**config.mk**
```make
export PLATFORM = asap7
export DESIGN_NAME = fpmul_stream
export DESIGN_NICKNAME = d
export VERILOG_FILES = /design/src/rtl/fpmul_stream_pkg.sv /design/src/rtl/FPmul.sv /design/src/rtl/fpmul_stream_fifo.sv /design/src/rtl/fpmul_stream.sv
export SDC_FILE = /design/constraint.sdc
export NUM_CORES = 2
export LEC_CHECK = 0
export BUFFER_PORTS_ARGS = -buffer_cell BUFx2_ASAP7_75t_R
export CORE_MARGIN = 1
export CORE_UTILIZATION = 57
export CORNER = BC
export DETAILED_ROUTE_END_ITERATION = 10
export PLACE_DENSITY = 0.84
export SETUP_SLACK_MARGIN = 10.0
export SYNTH_ARGS = -nofsm -noshare
export SYNTH_HDL_FRONTEND = slang
export SYNTH_SLANG_ARGS = --single-unit
```
**constraint.sdc**
```tcl
# times in ps, capacitances in fF
create_clock -name clk -period 610 [get_ports clk]
set_input_delay 122 -clock clk [delete_from_list [all_inputs] [get_ports clk]]
set_output_delay 122 -clock clk [all_outputs]
set_load 10 [all_outputs]
```
**src/rtl/fpmul_stream_pkg.sv**
```systemverilog
// Shared types and default parameters for the streaming FP multiplier wrapper.
package fpmul_stream_pkg;

  typedef enum logic {
    INIT = 1'b0,
    RUN  = 1'b1
  } state_t;

  localparam int unsigned DEF_DATA_W     = 32;
  localparam int unsigned DEF_TAG_W      = 4;
  localparam int unsigned DEF_PIPE_LAT   = 4;
  localparam int unsigned DEF_FIFO_DEPTH = 8;
  localparam int unsigned DEF_CNT_W      = 32;

  // Output buffer must hold every credit-admitted beat and wrap on a power of two.
  function automatic bit cfg_ok(input int unsigned depth, input int unsigned lat);
    return (depth >= lat) && (depth != 0) && ((depth & (depth - 1)) == 0);
  endfunction

endpackage

```
**src/rtl/FPmul.sv**
```systemverilog
// Four-stage IEEE-754 single-precision multiplier core (RNE, subnormals flushed to zero).
module FPmul (
  input  logic        clk,
  input  logic        RST_n,
  input  logic        VIN,
  input  logic [31:0] FP_A,
  input  logic [31:0] FP_B,
  output logic [31:0] FP_Z,
  output logic        VOUT
);

  typedef enum logic [1:0] {CLS_NUM, CLS_ZERO, CLS_INF, CLS_NAN} cls_t;

  logic [7:0]        w_ea, w_eb;
  logic              w_a_zero, w_b_zero, w_a_inf, w_b_inf, w_nan;
  cls_t              w_cls;
  logic              r1_sign, r2_sign, r3_sign;
  logic signed [9:0] r1_exp, r2_exp, r3_exp, w_norm_exp;
  logic [23:0]       r1_ma, r1_mb;
  cls_t              r1_cls, r2_cls, r3_cls;
  logic [47:0]       r2_prod;
  logic [22:0]       w_frac, r3_frac;
  logic              w_guard, w_sticky, w_rnd;
  logic [23:0]       w_frac_rnd;
  logic [31:0]       w_z;
  logic [3:0]        r_vout;

  // Operand classification for special-value handling.
  always_comb begin
    w_ea     = FP_A[30:23];
    w_eb     = FP_B[30:23];
    w_a_zero = (w_ea == 8'd0);
    w_b_zero = (w_eb == 8'd0);
    w_a_inf  = (w_ea == 8'hFF) && (FP_A[22:0] == 23'd0);
    w_b_inf  = (w_eb == 8'hFF) && (FP_B[22:0] == 23'd0);
    w_nan    = ((w_ea == 8'hFF) && (FP_A[22:0] != 23'd0)) ||
               ((w_eb == 8'hFF) && (FP_B[22:0] != 23'd0)) ||
               (w_a_inf && w_b_zero) || (w_b_inf && w_a_zero);
    w_cls    = CLS_NUM;
    if (w_nan)                  w_cls = CLS_NAN;
    else if (w_a_inf || w_b_inf) w_cls = CLS_INF;
    else if (w_a_zero || w_b_zero) w_cls = CLS_ZERO;
  end

  // Normalise the mantissa product and round to nearest even.
  always_comb begin
    w_norm_exp = r2_exp;
    w_frac     = r2_prod[45:23];
    w_guard    = r2_prod[22];
    w_sticky   = |r2_prod[21:0];
    if (r2_prod[47]) begin
      w_frac     = r2_prod[46:24];
      w_guard    = r2_prod[23];
      w_sticky   = |r2_prod[22:0];
      w_norm_exp = r2_exp + 10'sd1;
    end
    w_rnd      = w_guard & (w_sticky | w_frac[0]);
    w_frac_rnd = 24'(w_frac) + 24'(w_rnd);
    if (w_frac_rnd[23]) w_norm_exp = w_norm_exp + 10'sd1;
  end

  // Final packing with overflow to infinity and underflow to signed zero.
  always_comb begin
    w_z = {r3_sign, r3_exp[7:0], r3_frac};
    case (r3_cls)
      CLS_NAN:  w_z = 32'h7FC0_0000;
      CLS_INF:  w_z = {r3_sign, 8'hFF, 23'd0};
      CLS_ZERO: w_z = {r3_sign, 31'd0};
      default: begin
        if (r3_exp >= 10'sd255)    w_z = {r3_sign, 8'hFF, 23'd0};
        else if (r3_exp <= 10'sd0) w_z = {r3_sign, 31'd0};
      end
    endcase
  end

  // Pipeline registers: unpack, multiply, round, pack.
  always_ff @(posedge clk) begin
    if (!RST_n) begin
      r1_sign <= 1'b0; r1_exp <= '0; r1_ma <= '0; r1_mb <= '0; r1_cls <= CLS_ZERO;
      r2_sign <= 1'b0; r2_exp <= '0; r2_prod <= '0; r2_cls <= CLS_ZERO;
      r3_sign <= 1'b0; r3_exp <= '0; r3_frac <= '0; r3_cls <= CLS_ZERO;
      FP_Z    <= '0;
      r_vout  <= '0;
    end else begin
      r1_sign <= FP_A[31] ^ FP_B[31];
      r1_exp  <= 10'(w_ea) + 10'(w_eb) - 10'sd127;
      r1_ma   <= {1'b1, FP_A[22:0]};
      r1_mb   <= {1'b1, FP_B[22:0]};
      r1_cls  <= w_cls;
      r2_sign <= r1_sign;
      r2_exp  <= r1_exp;
      r2_prod <= 48'(r1_ma) * 48'(r1_mb);
      r2_cls  <= r1_cls;
      r3_sign <= r2_sign;
      r3_exp  <= w_norm_exp;
      r3_frac <= w_frac_rnd[22:0];
      r3_cls  <= r2_cls;
      FP_Z    <= w_z;
      r_vout  <= {r_vout[2:0], VIN};
    end
  end

  assign VOUT = r_vout[3];

endmodule

```
**src/rtl/fpmul_stream_fifo.sv**
```systemverilog
// Synchronous data+tag FIFO with occupancy count and push-drop indication.
module fpmul_stream_fifo #(
  parameter  int unsigned DATA_W = 32,
  parameter  int unsigned TAG_W  = 4,
  parameter  int unsigned DEPTH  = 8,
  localparam int unsigned CW     = $clog2(DEPTH + 1)
) (
  input  logic              i_clk,
  input  logic              i_rst,
  input  logic              i_push,
  input  logic [DATA_W-1:0] i_data,
  input  logic [TAG_W-1:0]  i_tag,
  input  logic              i_pop,
  output logic [DATA_W-1:0] o_data,
  output logic [TAG_W-1:0]  o_tag,
  output logic [CW-1:0]     o_count,
  output logic              o_drop_c
);

  localparam int unsigned AW = $clog2(DEPTH);

  logic [DATA_W-1:0] r_mem_data [DEPTH];
  logic [TAG_W-1:0]  r_mem_tag  [DEPTH];
  logic [AW-1:0]     r_wr_ptr, r_rd_ptr;
  logic [CW-1:0]     r_count;
  logic              w_pop, w_full, w_wr;

  assign w_pop    = i_pop && (r_count != '0);
  assign w_full   = (r_count == CW'(DEPTH));
  assign w_wr     = i_push && (!w_full || w_pop);
  assign o_drop_c = i_push && w_full && !w_pop;
  assign o_data   = r_mem_data[r_rd_ptr];
  assign o_tag    = r_mem_tag[r_rd_ptr];
  assign o_count  = r_count;

  // Storage, pointers and count; a pop on full frees the slot the push takes.
  always_ff @(posedge i_clk) begin
    if (i_rst) begin
      r_wr_ptr <= '0;
      r_rd_ptr <= '0;
      r_count  <= '0;
      for (int i = 0; i < int'(DEPTH); i++) begin
        r_mem_data[i] <= '0;
        r_mem_tag[i]  <= '0;
      end
    end else begin
      if (w_wr) begin
        r_mem_data[r_wr_ptr] <= i_data;
        r_mem_tag[r_wr_ptr]  <= i_tag;
        r_wr_ptr             <= r_wr_ptr + AW'(1);
      end
      if (w_pop) r_rd_ptr <= r_rd_ptr + AW'(1);
      case ({w_wr, w_pop})
        2'b10:   r_count <= r_count + CW'(1);
        2'b01:   r_count <= r_count - CW'(1);
        default: r_count <= r_count;
      endcase
    end
  end

endmodule

```
**src/rtl/fpmul_stream.sv**
```systemverilog
// Streaming valid/ready wrapper around FPmul with tag sideband and credit-based output buffering.
module fpmul_stream
  import fpmul_stream_pkg::*;
#(
  parameter int unsigned DATA_W     = DEF_DATA_W,
  parameter int unsigned TAG_W      = DEF_TAG_W,
  parameter int unsigned PIPE_LAT   = DEF_PIPE_LAT,
  parameter int unsigned FIFO_DEPTH = DEF_FIFO_DEPTH,
  parameter int unsigned CNT_W      = DEF_CNT_W
) (
  input  logic              clk,
  input  logic              rst,
  input  logic              in_valid,
  output logic              in_ready,
  input  logic [DATA_W-1:0] in_a,
  input  logic [DATA_W-1:0] in_b,
  input  logic [TAG_W-1:0]  in_tag,
  output logic              out_valid,
  input  logic              out_ready,
  output logic [DATA_W-1:0] out_data,
  output logic [TAG_W-1:0]  out_tag,
  output logic [CNT_W-1:0]  acc_count,
  output logic [CNT_W-1:0]  ret_count,
  output logic              ovf_err
);

  localparam int unsigned FCW   = $clog2(FIFO_DEPTH + 1);
  localparam int unsigned OCC_W = $clog2(FIFO_DEPTH + PIPE_LAT + 1);

  if (!cfg_ok(FIFO_DEPTH, PIPE_LAT)) begin : g_cfg_err
    $error("fpmul_stream: FIFO_DEPTH must be a power of two and >= PIPE_LAT");
  end

  state_t             r_state, w_state_nxt;
  logic [PIPE_LAT-1:0] r_vld;
  logic [TAG_W-1:0]   r_tag_pipe [PIPE_LAT];
  logic [OCC_W-1:0]   w_inflight, w_occ;
  logic [FCW-1:0]     w_fifo_count;
  logic [DATA_W-1:0]  w_core_z;
  logic               w_accept, w_push, w_pop, w_drop, w_rst_n, w_vout_unused;

  assign w_rst_n   = ~rst;
  assign w_accept  = in_valid && in_ready;
  assign w_push    = r_vld[PIPE_LAT-1];
  assign out_valid = (w_fifo_count != '0);
  assign w_pop     = out_valid && out_ready;

  FPmul u_core (
    .clk   (clk),
    .RST_n (w_rst_n),
    .VIN   (1'b1),
    .FP_A  (in_a),
    .FP_B  (in_b),
    .FP_Z  (w_core_z),
    .VOUT  (w_vout_unused)
  );

  fpmul_stream_fifo #(
    .DATA_W (DATA_W),
    .TAG_W  (TAG_W),
    .DEPTH  (FIFO_DEPTH)
  ) u_fifo (
    .i_clk    (clk),
    .i_rst    (rst),
    .i_push   (w_push),
    .i_data   (w_core_z),
    .i_tag    (r_tag_pipe[PIPE_LAT-1]),
    .i_pop    (w_pop),
    .o_data   (out_data),
    .o_tag    (out_tag),
    .o_count  (w_fifo_count),
    .o_drop_c (w_drop)
  );

  // Beats still inside the core pipeline, counted against buffer credit.
  always_comb begin
    w_inflight = '0;
    for (int i = 0; i < int'(PIPE_LAT); i++) w_inflight = w_inflight + OCC_W'(r_vld[i]);
    w_occ = OCC_W'(w_fifo_count) + w_inflight;
  end

  // State register.
  always_ff @(posedge clk) begin
    if (rst) r_state <= INIT;
    else     r_state <= w_state_nxt;
  end

  // Next state and input-side ready; a same-cycle pop does not free credit.
  always_comb begin
    w_state_nxt = r_state;
    in_ready    = 1'b0;
    case (r_state)
      INIT:    w_state_nxt = RUN;
      RUN:     in_ready    = (w_occ < OCC_W'(FIFO_DEPTH));
      default: w_state_nxt = INIT;
    endcase
  end

  // Valid/tag shift register running alongside the core.
  always_ff @(posedge clk) begin
    if (rst) begin
      r_vld <= '0;
      for (int i = 0; i < int'(PIPE_LAT); i++) r_tag_pipe[i] <= '0;
    end else begin
      r_vld         <= {r_vld[PIPE_LAT-2:0], w_accept};
      r_tag_pipe[0] <= in_tag;
      for (int i = 1; i < int'(PIPE_LAT); i++) r_tag_pipe[i] <= r_tag_pipe[i-1];
    end
  end

  // Transaction counters and sticky overflow flag.
  always_ff @(posedge clk) begin
    if (rst) begin
      acc_count <= '0;
      ret_count <= '0;
      ovf_err   <= 1'b0;
    end else begin
      acc_count <= acc_count + CNT_W'(w_accept);
      ret_count <= ret_count + CNT_W'(w_pop);
      if (w_drop) ovf_err <= 1'b1;
    end
  end

endmodule

```
==> metrics.txt <==
die footprint=0.00124 mm²; Post-DP HPWL=9570 µm; Final period util=1.07; grt total ovfl=0; skew final=13.6 ps; area delta synth->final=9.94%; core area=0.00109 mm²; origin of the worst setup path=u_core.r1_ma[9]; Initial Utilization=0.576; Mapped Area=631 µm²; Clock Tree Buf Depth=3; share of layout cells above drive strength 1=0.290; R2R setup slack=-42 ps; final worst setup slack=-41.7 ps; post-synth top area share=0.266; global-route usage over all layers=0.125; crit end category=flip-flop; M4 Track Usage GR=0.0330; async set-reset flop share out of synthesis=0; die height=between 30 and 40 µm; worst setup path end=u_core.r2_prod[47]; nets=6,198; Clk Latency, worst-skew pair=87 ps; GRT Max-Usage Layer=M3; CP required=685 ps; syn avg cell area=between 0.1 and 0.15 µm²; H-tree levels=1; first-pass GRT wire length=around 21,000 µm; violated checks=slew limit, setup timing; VDD IR max=0.00610 V; I/O pin cnt=175; setup violators final=26; # diodes=0; CTS hold repair buffers=0; TritonRoute pass-1 iters=4; initial detailed-routing violation count=1,167; root buf cell=BUFx8; Slew HR=-0.346; commonest non-fill, non-tap cell in the layout=INVx1; final WL=12,900 µm; CTS buffer count=30; critical path fanouts, max=9; # port buffers=174; crit path DAT=727 ps; Wirelength per Cell=2.15 µm; largest net degree at the start of global routing=roughly 140; Crit Reg-Reg Startpoint=u_core.r1_ma[9]; DRC violation count after routing=0; Post-Place Cells=just under 6,000; vias in the first global route=41,200; unrepaired setup endpoints after global routing=yes; dpl cell area=667 µm²; Placement Setup Slack=-56.1 ps; commonest cells after routing, fill and taps aside=1,061 x INVx1, 668 x NOR2x1, 568 x DFFHQNx1, 482 x FAx1, 380 x BUFx3; ys flop type=DFFHQNx1; FF-to-FF End=u_core.r2_prod[47]; leakage power=490 nW; Hold Path Class=reg -> reg; max cap viols=0; crit path launch type=flip-flop; Worst-Margin Slew=431 ps; highest clock rate=1530 MHz; Final Instance Area=693 µm²; hold path startpoint=u_core.r1_exp[3]; Distinct cells, synth=43; flops & latches, synth=approximately 580; WS Path Type=reg -> reg; Seq/Total Area, Yosys=0.266; Hold Violations, Final=0; TritonCTS clock tree=built; GR Layer Usage M3=0.279; Clk pin slew, worst setup/hold paths=15 ps; GR Util M2=0.277; Area contributors post-synth=DFFHQNx1 27%, FAx1 16%, NOR2x1 9.5%, INVx1 7.4%, OAI21x1 6.0%; crit path time final=~650 ps; outcome=complete, but fails checks; Synth warnings=1; Final Util=0.634; Final GP Congestion=between 0.6 and 0.7; non-filler cells, final=around 6,000; die width=35.3 µm; PwrDens=9320 mW/mm²; pins over their slew limit=91; largest area contributor in the netlist=DFFHQNx1; Vias per Instance=7.23; FILL cells=4,860; number of antenna-violating nets in the routed design=0; Num Clock Sinks=about 580; synthesized net count=5,858; worst reg2reg path depth=23; Cell Rows=roughly 120; vias after detailed routing=43,200; synthesized netlist cell count=5,304
critical path, cell delays in order (launching register included):
cell and delay [ps]:
DFFHQNx1 38, BUFx6f 18, BUFx6f 18, NOR2x2 8, FAx1 32, INVx1 16, FAx1 41, INVx1 18
FAx1 37, INVx1 17, FAx1 46, XOR2x2 34, FAx1 29, INVx1 14, FAx1 44, XNOR2x2 32
OR3x1 23, OR4x1 29, AND2x2 19, OA211x2 26, OR5x1 35, NAND2x1 16, AND5x1 29, OA21x2 16
power breakdown:
| part | internal (mW) | leakage [nW] | switching (mW) |
|---|---|---|---|
| logic | 1.92 | 382 | 1.77 |
| registers | 1.56 | 94.5 | 0.0710 |
| clock network | 0.604 | 13.7 | 0.541 |
sequential cells by signal, summed over array words and instances, names as in the netlist, 10 cells and up, named ones only:
| register | count |
|---|---|
| u_fifo.r_mem_data | 256 |
| u_core.r2_prod | 48 |
| acc_count | 32 |
| ret_count | 32 |
| u_core.FP_Z | 32 |
| u_fifo.r_mem_tag | 32 |
| u_core.r1_mb | 24 |
| u_core.r1_ma | 23 |
| u_core.r3_frac | 23 |
| r_tag_pipe | 16 |
| u_core.r1_exp | 10 |
| u_core.r2_exp | 10 |
| u_core.r3_exp | 10 |
synth_stat cells (all sizes together), types with 11 or more instances:
cell type	number
AND2	203
INV	1064
OR5	30
OA211	131
AO21	99
OAI22	37
DFFHQN	575
NAND2	179
OR2	132
XNOR2	156
AOI21	20
AND4	11
XOR2	100
OR3	375
OA21	81
NOR2	686
OR4	55
NOR3	11
MAJ	48
AND3	76
FA	482
OAI21	326
BUF	374
worst min-delay path by stage:
stage	end	slack (ps)	depth (start not counted)
5_1_grt	u_core.FP_Z[5]	29	1
4_1_cts	u_core.FP_Z[5]	23	1
3_3_place_gp	u_core.r3_cls[0]	31	1
2_1_floorplan	u_core.r2_cls[0]	30	1
6_report	u_core.r2_exp[3]	28	1
3_5_place_dp	u_core.r3_cls[0]	31	1
final cells by class:
class                           count  area, µm²  share of cell area
Clock buffer                       44       12.4              0.0178
Clock inverter                     11       2.70             0.00389
Inverter                         1064       46.6              0.0672
Multi-Input combinational cell   3291        390               0.563
Sequential cell                   575        168               0.242
Tap cell                          306       8.92              0.0129
Timing Repair Buffer              682       64.7              0.0933
per-stage QoR:
step           power [mW]  TNS (ps)  hold WS, ps
6_report             6.46      -577         28.0
5_1_grt              6.65     -1194         28.7
4_1_cts              6.43      -380         23.1
3_5_place_dp         5.22      -748         31.2
2_1_floorplan        4.43      -349         30.4
3_3_place_gp         5.17      -624         31.0
metal layers:
layer	up-vias	routed length [µm]
M7	-	0
M6	0	5
M5	2	301
M4	273	1770
M3	3119	6820
M2	23800	3960
M1	15900	-
logic make-up (layout without fill, tap and decap cells):
kind of cell    after synthesis  in the layout  synth area share
buf+inv                    1438           1801             0.117
compound gates              735            735             0.135
fa+ha+maj                   530            530             0.166
flops                       575            575             0.266
xor+xnor                    256            256            0.0651
simple gates               1770           1770             0.251
repair_timing:
item | 4_1_cts | 5_1_grt
endpoints found under the hold margin | 0 | 0
setup buffers | 64 | 27
gates cloned | 0 | 1
pin swaps | 123 | 37
resized for setup | 51 | 6
setup endpoints to repair | 28 | 32
Power figures use the tool's default switching activity.
